==> config.mk <==
export PLATFORM = ihp-sg13g2
export DESIGN_NAME = rsa_uart_wrapper
export DESIGN_NICKNAME = d
export VERILOG_FILES = /design/src/rtl/rsa_uart_pkg.sv /design/src/rtl/rsa_avm_byte_port.sv /design/src/rtl/rsa_uart_wrapper.sv
export SDC_FILE = /design/constraint.sdc
export NUM_CORES = 1
export LEC_CHECK = 0
export BUFFER_PORTS_ARGS = -buffer_cell sg13g2_buf_4
export CAP_MARGIN = 0
export CORE_ASPECT_RATIO = 0.75
export CORE_MARGIN = 18
export CORE_UTILIZATION = 50
export DETAILED_ROUTE_END_ITERATION = 8
export PLACE_DENSITY_LB_ADDON = 0.12
export RECOVER_POWER = 25
export SLEW_MARGIN = 30
export SYNTH_ARGS = -nofsm -noshare
export SYNTH_HDL_FRONTEND = slang
export SYNTH_SLANG_ARGS = --single-unit
==> constraint.sdc <==
create_clock -name i_clk -period 1.4 [get_ports i_clk]
set_input_delay 0.21 -clock i_clk [delete_from_list [all_inputs] [get_ports i_clk]]
set_output_delay 0.21 -clock i_clk [all_outputs]
set_load 0.005 [all_outputs]
==> src/rtl/rsa_uart_pkg.sv <==
// Shared constants and types for the UART <-> RSA-256 bridge.
package rsa_uart_pkg;

  localparam int unsigned ADDR_W      = 5;
  localparam int unsigned DATA_W      = 32;
  localparam int unsigned KEY_W       = 256;
  localparam int unsigned BYTE_W      = 8;
  localparam int unsigned CNT_W       = 5;
  localparam int unsigned RX_BYTES    = 32;
  localparam int unsigned TX_BYTES    = 31;
  localparam int unsigned SEND_W      = TX_BYTES * BYTE_W;

  localparam int unsigned RX_BASE     = 0;
  localparam int unsigned TX_BASE     = 1;
  localparam int unsigned STATUS_BASE = 2;
  localparam int unsigned TX_OK_BIT   = 6;
  localparam int unsigned RX_OK_BIT   = 7;

  typedef enum logic [2:0] {
    S_GET_KEY_N,
    S_GET_KEY_D,
    S_GET_DATA,
    S_WAIT_CALC,
    S_SEND_DATA
  } state_e;

  typedef enum logic {
    P_POLL,
    P_XFER
  } phase_e;

  function automatic logic [ADDR_W-1:0] byte_addr(input int unsigned offset);
    return ADDR_W'(offset * 4);
  endfunction

endpackage

==> src/rtl/rsa_avm_byte_port.sv <==
// Single-byte Avalon-MM engine: polls UART status, then reads RX or writes TX.
module rsa_avm_byte_port
  import rsa_uart_pkg::*;
(
  input  logic                i_clk,
  input  logic                i_rst,
  input  logic                req,
  input  logic                dir,
  input  logic [BYTE_W-1:0]   wdata,
  output logic                done_c,
  output logic [BYTE_W-1:0]   rdata_c,
  output logic [ADDR_W-1:0]   avm_address,
  output logic                avm_read,
  input  logic [DATA_W-1:0]   avm_readdata,
  output logic                avm_write,
  output logic [DATA_W-1:0]   avm_writedata,
  input  logic                avm_waitrequest
);

  phase_e              phase_q, phase_d;
  logic                rd_d, wr_d;
  logic [ADDR_W-1:0]   addr_d;
  logic [DATA_W-1:0]   wdat_d;
  logic                busy, accept, ok_bit;
  logic                unused_rdata;

  assign busy         = avm_read | avm_write;
  assign accept       = busy & ~avm_waitrequest;
  assign ok_bit       = dir ? avm_readdata[TX_OK_BIT] : avm_readdata[RX_OK_BIT];
  assign done_c       = accept & (phase_q == P_XFER);
  assign rdata_c      = avm_readdata[BYTE_W-1:0];
  assign unused_rdata = ^avm_readdata[DATA_W-1:BYTE_W];

  // A completed access always drops the request, which guarantees the idle gap.
  always_comb begin
    phase_d = phase_q;
    rd_d    = avm_read;
    wr_d    = avm_write;
    addr_d  = avm_address;
    wdat_d  = avm_writedata;
    if (accept) begin
      rd_d = 1'b0;
      wr_d = 1'b0;
      if (phase_q == P_POLL) begin
        if (ok_bit) phase_d = P_XFER;
      end else begin
        phase_d = P_POLL;
      end
    end else if (!busy && req) begin
      if (phase_q == P_POLL) begin
        rd_d   = 1'b1;
        addr_d = byte_addr(STATUS_BASE);
      end else if (dir) begin
        wr_d   = 1'b1;
        addr_d = byte_addr(TX_BASE);
        wdat_d = DATA_W'(wdata);
      end else begin
        rd_d   = 1'b1;
        addr_d = byte_addr(RX_BASE);
      end
    end
  end

  always_ff @(posedge i_clk or negedge i_rst) begin
    if (!i_rst) begin
      phase_q       <= P_POLL;
      avm_read      <= 1'b0;
      avm_write     <= 1'b0;
      avm_address   <= byte_addr(STATUS_BASE);
      avm_writedata <= '0;
    end else begin
      phase_q       <= phase_d;
      avm_read      <= rd_d;
      avm_write     <= wr_d;
      avm_address   <= addr_d;
      avm_writedata <= wdat_d;
    end
  end

endmodule

==> src/rtl/rsa_uart_wrapper.sv <==
// Bridges a byte-serial UART to the RSA-256 core: loads key, feeds ciphertext, returns plaintext.
module rsa_uart_wrapper
  import rsa_uart_pkg::*;
(
  input  logic               i_clk,
  input  logic               i_rst,
  output logic [ADDR_W-1:0]  avm_address,
  output logic               avm_read,
  input  logic [DATA_W-1:0]  avm_readdata,
  output logic               avm_write,
  output logic [DATA_W-1:0]  avm_writedata,
  input  logic               avm_waitrequest,
  output logic               o_rsa_start,
  output logic [KEY_W-1:0]   o_rsa_a,
  output logic [KEY_W-1:0]   o_rsa_d,
  output logic [KEY_W-1:0]   o_rsa_n,
  input  logic [KEY_W-1:0]   i_rsa_a_pow_d,
  input  logic               i_rsa_finished
);

  state_e              state_q, state_d;
  logic [CNT_W-1:0]    cnt_q, cnt_d;
  logic                start_d;
  logic [SEND_W-1:0]   res_q;
  logic                req, dir, done_c;
  logic [BYTE_W-1:0]   rdata_c;
  logic                last_rx, last_tx;
  logic                unused_res_top;

  assign req            = (state_q != S_WAIT_CALC);
  assign dir            = (state_q == S_SEND_DATA);
  assign last_rx        = (cnt_q == CNT_W'(RX_BYTES - 1));
  assign last_tx        = (cnt_q == CNT_W'(TX_BYTES - 1));
  assign unused_res_top = ^i_rsa_a_pow_d[KEY_W-1:SEND_W];

  rsa_avm_byte_port u_port (
    .i_clk           (i_clk),
    .i_rst           (i_rst),
    .req             (req),
    .dir             (dir),
    .wdata           (res_q[SEND_W-1 -: BYTE_W]),
    .done_c          (done_c),
    .rdata_c         (rdata_c),
    .avm_address     (avm_address),
    .avm_read        (avm_read),
    .avm_readdata    (avm_readdata),
    .avm_write       (avm_write),
    .avm_writedata   (avm_writedata),
    .avm_waitrequest (avm_waitrequest)
  );

  // Next-state, byte counter and start pulse.
  always_comb begin
    state_d = state_q;
    cnt_d   = cnt_q;
    start_d = 1'b0;
    case (state_q)
      S_GET_KEY_N: if (done_c) begin
        cnt_d = cnt_q + CNT_W'(1);
        if (last_rx) state_d = S_GET_KEY_D;
      end
      S_GET_KEY_D: if (done_c) begin
        cnt_d = cnt_q + CNT_W'(1);
        if (last_rx) state_d = S_GET_DATA;
      end
      S_GET_DATA: if (done_c) begin
        cnt_d = cnt_q + CNT_W'(1);
        if (last_rx) begin
          state_d = S_WAIT_CALC;
          start_d = 1'b1;
        end
      end
      S_WAIT_CALC: if (i_rsa_finished) state_d = S_SEND_DATA;
      S_SEND_DATA: if (done_c) begin
        if (last_tx) begin
          cnt_d   = '0;
          state_d = S_GET_DATA;
        end else begin
          cnt_d = cnt_q + CNT_W'(1);
        end
      end
      default: state_d = S_GET_KEY_N;
    endcase
  end

  always_ff @(posedge i_clk or negedge i_rst) begin
    if (!i_rst) begin
      state_q     <= S_GET_KEY_N;
      cnt_q       <= '0;
      o_rsa_start <= 1'b0;
    end else begin
      state_q     <= state_d;
      cnt_q       <= cnt_d;
      o_rsa_start <= start_d;
    end
  end

  // Byte-serial shift registers; the top plaintext byte is never transmitted.
  always_ff @(posedge i_clk or negedge i_rst) begin
    if (!i_rst) begin
      o_rsa_n <= '0;
      o_rsa_d <= '0;
      o_rsa_a <= '0;
      res_q   <= '0;
    end else begin
      if (done_c) begin
        case (state_q)
          S_GET_KEY_N: o_rsa_n <= {o_rsa_n[KEY_W-BYTE_W-1:0], rdata_c};
          S_GET_KEY_D: o_rsa_d <= {o_rsa_d[KEY_W-BYTE_W-1:0], rdata_c};
          S_GET_DATA:  o_rsa_a <= {o_rsa_a[KEY_W-BYTE_W-1:0], rdata_c};
          S_SEND_DATA: res_q   <= {res_q[SEND_W-BYTE_W-1:0], BYTE_W'(0)};
          default: ;
        endcase
      end
      if ((state_q == S_WAIT_CALC) && i_rsa_finished) res_q <= i_rsa_a_pow_d[SEND_W-1:0];
    end
  end

endmodule

==> results of run 1 <==
## final timing paths
check	from	endpoint	slack (ns)	cells after the start
min in group asynchronous	i_rst	o_rsa_n[113]$_DFFE_PN0P_	0.23	2
min reg2reg	u_port.avm_address[2]$_DFFE_PN0P_	u_port.avm_address[2]$_DFFE_PN0P_	0.29	2
max	u_port.phase_q$_DFFE_PN0P_	o_rsa_d[66]$_DFFE_PN0P_	0.04	10
max in group asynchronous	i_rst	o_rsa_d[30]$_DFFE_PN0P_	0.21	5
max reg2reg	u_port.phase_q$_DFFE_PN0P_	o_rsa_d[66]$_DFFE_PN0P_	0.04	10
min	avm_waitrequest	u_port.phase_q$_DFFE_PN0P_	0.07	3
## sequential cells by signal (all words and copies together) (netlist names)
register and count:
state_q 3, o_rsa_n 256, cnt_q 5, o_rsa_d 256, res_q 248, u_port.avm_read 1, u_port.avm_address 2, o_rsa_a 256
o_rsa_start 1, u_port.avm_writedata 8, u_port.phase_q 1, u_port.avm_write 1
## logic make-up after synthesis
logic type	share of synthesized area
muxes	0.292
DFF	0.651
buffers and inverters	0.0464
and+or+nand+nor	0.00717
AOI/OAI and AO/OA	0.00351
other	0.0000929
## power groups by stage
stage | combinational (W) | clock (W) | sequential [W]
after CTS | 0.00910 | 0.0279 | 0.0461
after detailed placement | 0.00895 | 0 | 0.0464
after global placement | 0.00874 | 0 | 0.0463
final | 0.00926 | 0.0278 | 0.0460
after global routing | 0.00982 | 0.0290 | 0.0463
after floorplan | 0.00540 | 0 | 0.0457
## timing repair
item / 4_1_cts / 5_1_grt
setup endpoints to repair: 106 / 448
pin swaps: 3 / 5
hold buffers: 18 / 0
gates resized for setup: 17 / 56
hold endpoints to repair: 33 / 0
setup buffers: 14 / 10
## per-stage QoR
stage / instance area, um^2 / worst slack (ns)
after floorplan: 78300 / 0.132
after global placement: 95700 / -0.0390
after detailed placement: 95800 / -0.230
after CTS: 105000 / -0.0119
after global routing: 104000 / -0.0387
final: 104000 / 0.0371
## worst reg2reg max path, stage by stage, from the launching register on
cell      delay, ns
dfrbpq_1       0.18
nor2b_2        0.12
nand2_2        0.12
buf_2          0.11
nor2b_2        0.07
buf_8          0.11
buf_1          0.09
buf_8          0.09
buf_8          0.09
buf_4          0.11
mux2_1         0.16
## layer usage
metal,up-vias,GRT usage,part of all wire
Metal4,2,0.00219,0.015
Metal1,13200,-,-
Metal5,-,0,0.000060
Metal3,315,0.209,0.47
Metal2,12800,0.289,0.52
## Yosys cell counts (2+ instances only)
cell,number
buf_16,12
nor2_1,4
mux2_1,1259
nand3_1,10
buf_2,31
o21ai_1,17
a21o_1,3
nand2_1,15
nor3_1,2
inv_1,13
a21oi_1,9
dfrbpq_1,1038
nor2_2,2
buf_1,35
nand2b_1,4
or2_1,2
nor2b_2,2
buf_8,95
and4_1,2
buf_4,16
nand4_1,2
or4_1,4
## cell type report
type                            instances  area (um^2)  share of cell area
Multi-Input combinational cell       1345        23700               0.227
Inverter                               13         70.8            0.000677
Timing Repair Buffer                 1565        21500               0.205
Clock inverter                          1         7.26           0.0000695
Clock buffer                          181         8210              0.0786
Sequential cell                      1038        50900               0.487
Tie cell                               27          196             0.00188
==> flow_metrics.env, run 1 <==
export IMPL_status="complete, but fails checks"
export IMPL_violations="fanout limit"
export IMPL_power_per_cell_area_nw_per_um2=795
export IMPL_track_usage=0.123
export IMPL_detail_route_wl_per_cell_um=44.1
export IMPL_diodes=0
export IMPL_synth_ff_type="dfrbpq_1"
export IMPL_drv_cap=0
export IMPL_portBuffers=1040
export IMPL_n_fill_cell=6270
export IMPL_n_tap_cell=0
export IMPL_drv_fanout=1
export IMPL_ys_seq_area_frac=0.651
export IMPL_core_um2=155000
export IMPL_max_freq_ghz=0.734
export IMPL_path_common_cell="buf_8"
export IMPL_cts_buffers=179
export IMPL_h_tree_depth=5
export IMPL_p_seq_frac=0.554
export IMPL_cts_max_path_buffers=4
export IMPL_ys_warn_count=1
export IMPL_cp_max_fo=8
export IMPL_criticalPathCategory="reg -> reg"
export IMPL_total_power_w=0.0831
export IMPL_final_max_slew_viol_count=0
export IMPL_cts_clk_slew_worst_paths_ns=0.02
export IMPL_synth_top_cell_area_share=0.651
export IMPL_final_cell_mix="mux2_1 (1259), buf_4 (1070), dfrbpq_1 (1034)"
export IMPL_cellInternalPower_w=0.0692
export IMPL_ys_ff_latch=1038
export IMPL_synth_cells=2586
export IMPL_clock_skew_ns=0.0164
export IMPL_cts_tree="built"
export IMPL_power_frac_comb=0.111
export IMPL_first_pass_iters=5
export IMPL_root_buffer="buf_16"
export IMPL_slowest_delay_ns=0.18
export IMPL_setup_violations=0
export IMPL_grt_pass1_wl_um=259000
export IMPL_min_path_type="in -> reg"
export IMPL_critPathTopFamily="buffers and inverters"
export IMPL_layout_commonest_cell="mux2_1"
export IMPL_cp_arrival_ns=1.65
export IMPL_antenna_found_initial=0
export IMPL_wirelength_um=184000
export IMPL_tns_ns=0
export IMPL_utilization=0.674
export IMPL_avgSynthCellArea_um2=30.2
export IMPL_gp_congestion=0.587
export IMPL_leakage_nw=4280
export IMPL_hpwl_um=150000
export IMPL_metal4_length_um=2750
export IMPL_tightest_slew_ns=0.290
export IMPL_path_cells="nor2b_2 -> nand2_2 -> buf_2 -> nor2b_2 -> buf_8 -> buf_1 -> buf_8 -> buf_8 -> buf_4 -> mux2_1"
export IMPL_synth_area_leaders="dfrbpq_1 (65%), mux2_1 (29%), buf_8 (2.9%)"
export IMPL_ys_types=31
export IMPL_relSlewSlack=0.885
export IMPL_swShare=0.168
export IMPL_cp_slowest_cell="dfrbpq_1"
export IMPL_period_needed_ns=1.36
export IMPL_rsz0062_at_grt="true"
export IMPL_required_ns=1.69
export IMPL_pwr_share_clk=0.334
export IMPL_die_area_um2=186000
export IMPL_grt_pass1_vias=29200
export IMPL_wl_metal3_um=85600
export IMPL_drt_iter0_drc=1297
export IMPL_vdd_drop_max_uv=9030
export IMPL_grt_max_degree=17
export IMPL_cp_end_kind="flip-flop"
export IMPL_final_period_utilization=0.974
export IMPL_synthesis_area_um2=78200
export IMPL_grt_remaining_overflow=0
export IMPL_rows=90
export IMPL_start_util=0.504
export IMPL_viasPerCell=6.31
export IMPL_cp_num_buf_inv=6
export IMPL_crit_path_start_kind="flip-flop"
export IMPL_io_pins=1100
export IMPL_finish_net_count=4461
export IMPL_fp_dieW_um=493
export IMPL_num_vias=26300
export IMPL_ant_nets=0
export IMPL_clock_latency_ns=0.41
export IMPL_dp_cells=3947
export IMPL_metal2Wirelength_um=95600
export IMPL_holdWs_ns=0.0738
export IMPL_post_synth_top_area_cell="dfrbpq_1"
export IMPL_layout_cells_non_filler=4170
export IMPL_p_sw_w=0.0139
export IMPL_die_h_um=378
export IMPL_drc=0
export IMPL_hold_viol_final=0
export IMPL_clock_sinks=1038
export IMPL_syn_to_final_growth_pct=33.7
export IMPL_drive_gt1_frac=0.349
Power figures use the tool's default switching activity.
==> inputs of run 2 (changes only) <==
--- a/config.mk
+++ b/config.mk
@@ -9,8 +9,9 @@
 export CAP_MARGIN = 0
 export CORE_ASPECT_RATIO = 0.75
 export CORE_MARGIN = 18
-export CORE_UTILIZATION = 50
+export CORE_UTILIZATION = 40
 export DETAILED_ROUTE_END_ITERATION = 8
+export GPL_TIMING_DRIVEN = 0
 export PLACE_DENSITY_LB_ADDON = 0.12
 export RECOVER_POWER = 25
 export SLEW_MARGIN = 30
==> run 2 against run 1 <==
Effect of this change: the run ends with fanout limit, setup timing unresolved; core utilization decreased by 9.4 points; power increased by 1.8%; hold slack improved by 0.017 ns.
==> flow_metrics.env, run 2 (synthesized netlist as in run 1, its figures left out) <==
export IMPL_cts_buffers=179
export IMPL_layout_setup_ws_ns=-0.0324
export IMPL_stdcell_area_um2=113000
export IMPL_grt_pass1_vias=30100
export IMPL_clock_latency_ns=0.42
export IMPL_antenna_found_initial=0
export IMPL_drc=0
export IMPL_leakage_nw=6450
export IMPL_cp_slowest_cell="buf_1"
export IMPL_required_ns=1.62
export IMPL_portBuffers=1040
export IMPL_core_um2=195000
export IMPL_diodes=0
export IMPL_criticalPathCategory="in -> async"
export IMPL_wl_metal3_um=98300
export IMPL_crit_path_start_kind="primary input"
export IMPL_grt_max_degree=17
export IMPL_slowest_delay_ns=0.33
export IMPL_metal2Wirelength_um=96800
export IMPL_period_needed_ns=1.43
export IMPL_final_cell_mix="mux2_1 (1258), buf_4 (1054), dfrbpq_1 (1033)"
export IMPL_die_h_um=419
export IMPL_min_path_type="in -> reg"
export IMPL_r2r_cells=12
export IMPL_first_pass_iters=4
export IMPL_start_util=0.402
export IMPL_cp_max_fo=8
export IMPL_rr_endpoint="res_q[235]$_DFFE_PN0P_"
export IMPL_clock_skew_ns=0.0134
export IMPL_r2r_start="state_q[0]$_DFFE_PN0P_"
export IMPL_io_pins=1100
export IMPL_cts_tree="built"
export IMPL_status="complete, but fails checks"
export IMPL_tightest_slew_ns=0.394
export IMPL_wirelength_um=197000
export IMPL_drv_fanout=1
export IMPL_metal4_length_um=1600
export IMPL_die_area_um2=229000
export IMPL_drv_cap=0
export IMPL_fp_dieW_um=546
export IMPL_hold_end="res_q[184]$_DFFE_PN0P_"
export IMPL_final_period_utilization=1.02
export IMPL_path_common_cell="buf_1"
export IMPL_clock_sinks=1038
export IMPL_root_buffer="buf_16"
export IMPL_finish_net_count=4616
export IMPL_hold_viol_final=0
export IMPL_cts_clk_slew_worst_paths_ns=0.03
export IMPL_setup_violations=74
export IMPL_worstHoldStart="i_rsa_a_pow_d[184]"
export IMPL_placed_area_um2=95700
export IMPL_top_regs="o_rsa_a (256), o_rsa_d (256), o_rsa_n (256)"
export IMPL_vdd_drop_max_uv=12100
export IMPL_grt_pass1_wl_um=274000
export IMPL_total_power_w=0.0846
export IMPL_cp_arrival_ns=1.66
export IMPL_rsz0062_at_grt="true"
export IMPL_layout_commonest_cell="mux2_1"
export IMPL_drive_gt1_frac=0.364
export IMPL_path_cells="buf_4 -> buf_1 -> buf_1 -> buf_1 -> buf_1 -> buf_1"
export IMPL_final_max_slew_viol_count=0
export IMPL_detail_route_wl_per_cell_um=45.5
export IMPL_cp_end_kind="asynchronous set/reset pin"
export IMPL_num_vias=26300
export IMPL_rrSetupSlack_ns=-0.03
export IMPL_hpwl_um=157000
export IMPL_holdPathStages=3
export IMPL_track_usage=0.108
export IMPL_violations="fanout limit, setup timing"
export IMPL_syn_to_final_growth_pct=44.4
export IMPL_h_tree_depth=5
export IMPL_grt_remaining_overflow=0
export IMPL_drt_iter0_drc=962
export IMPL_viasPerCell=6.09
export IMPL_gp_congestion=0.579
export IMPL_relSlewSlack=0.843
export IMPL_ant_nets=0
export IMPL_cts_max_path_buffers=4
export IMPL_rows=101
export IMPL_max_freq_ghz=0.698
export IMPL_n_tap_cell=0
export IMPL_power_per_cell_area_nw_per_um2=750
==> run 2: cell types whose count changed in the layout (fill, tap and decap cells not counted), moves of 16 or more <==
| cell | before | now |
|---|---|---|
| buf_1 | 287 | 261 |
| buf_16 | 192 | 364 |
| buf_2 | 80 | 19 |
| buf_4 | 1070 | 1054 |
| buf_8 | 99 | 119 |
| dlygate4sd3_1 | 18 | 84 |
==> run 2: power by group <==
part	internal [W]	switching, W
clock network	0.0188	0.00933
logic	0.00687	0.00376
registers	0.0445	0.00131
total	0.0702	0.0144
==> run 2: cell type report <==
class | count | area, um^2
tie cells | 27 | 196
plain buffers | 177 | 5080
clock inverters | 1 | 7.26
repair buffers | 1543 | 24800
fillers | 9000 | 81700
inverters | 13 | 72.6
clock buffers | 181 | 8210
multi-input cells | 1345 | 23700
flip-flops and latches | 1038 | 50900
==> run 2: worst max path at each step <==
stage | startpoint | end | slack [ns] | cells after the start
floorplan | u_port.phase_q$_DFFE_PN0P_ | res_q[155]$_DFFE_PN0P_ | 0.13 | 10
global placement | i_rst | o_rsa_d[156]$_DFFE_PN0P_ | -6.52 | 1
detailed placement | u_port.phase_q$_DFFE_PN0P_ | o_rsa_d[249]$_DFFE_PN0P_ | -0.81 | 13
CTS | u_port.phase_q$_DFFE_PN0P_ | o_rsa_n[29]$_DFFE_PN0P_ | -0.09 | 9
global route | state_q[0]$_DFFE_PN0P_ | res_q[241]$_DFFE_PN0P_ | -0.1 | 12
finish | i_rst | o_rsa_a[209]$_DFFE_PN0P_ | -0.03 | 6
==> run 2: stage by stage <==
stage | utilization | hold slack, ns | setup slack, ns | std cells | setup TNS (ns)
6_report | 0.580 | 0.0907 | -0.0324 | 4325 | -1.02
4_1_cts | 0.571 | 0.000572 | -0.0905 | 4309 | -19.24
2_1_floorplan | - | 0.274 | 0.132 | 2612 | 0
3_3_place_gp | 0.480 | 0.283 | -6.52 | 3652 | -5810.12
3_5_place_dp | 0.492 | 0.285 | -0.812 | 3966 | -526.02
5_1_grt | 0.580 | 0.00194 | -0.0996 | 4325 | -9.98
==> run 2: timing repair <==
item,in CTS,in global routing
gates resized for setup,514,151
pin swaps,7,9
hold buffers,82,2
hold endpoints to repair,100,2
setup buffers,82,29
endpoints found under the setup margin,986,961
==> run 2: metal layers <==
| metal | vias up | global-route usage | part of all wire |
|---|---|---|---|
| Metal2 | 12600 | 0.235 | 0.49 |
| Metal3 | 178 | 0.197 | 0.50 |
| Metal4 | 0 | 0.000751 | 0.0081 |
| Metal5 | - | 0 | 0 |
| Metal1 | 13600 | - | - |
==> run 2: worst max-delay path: cells and delay by family <==
kind | cells | cell delay [ns]
buffers and inverters | 6 | 1.43
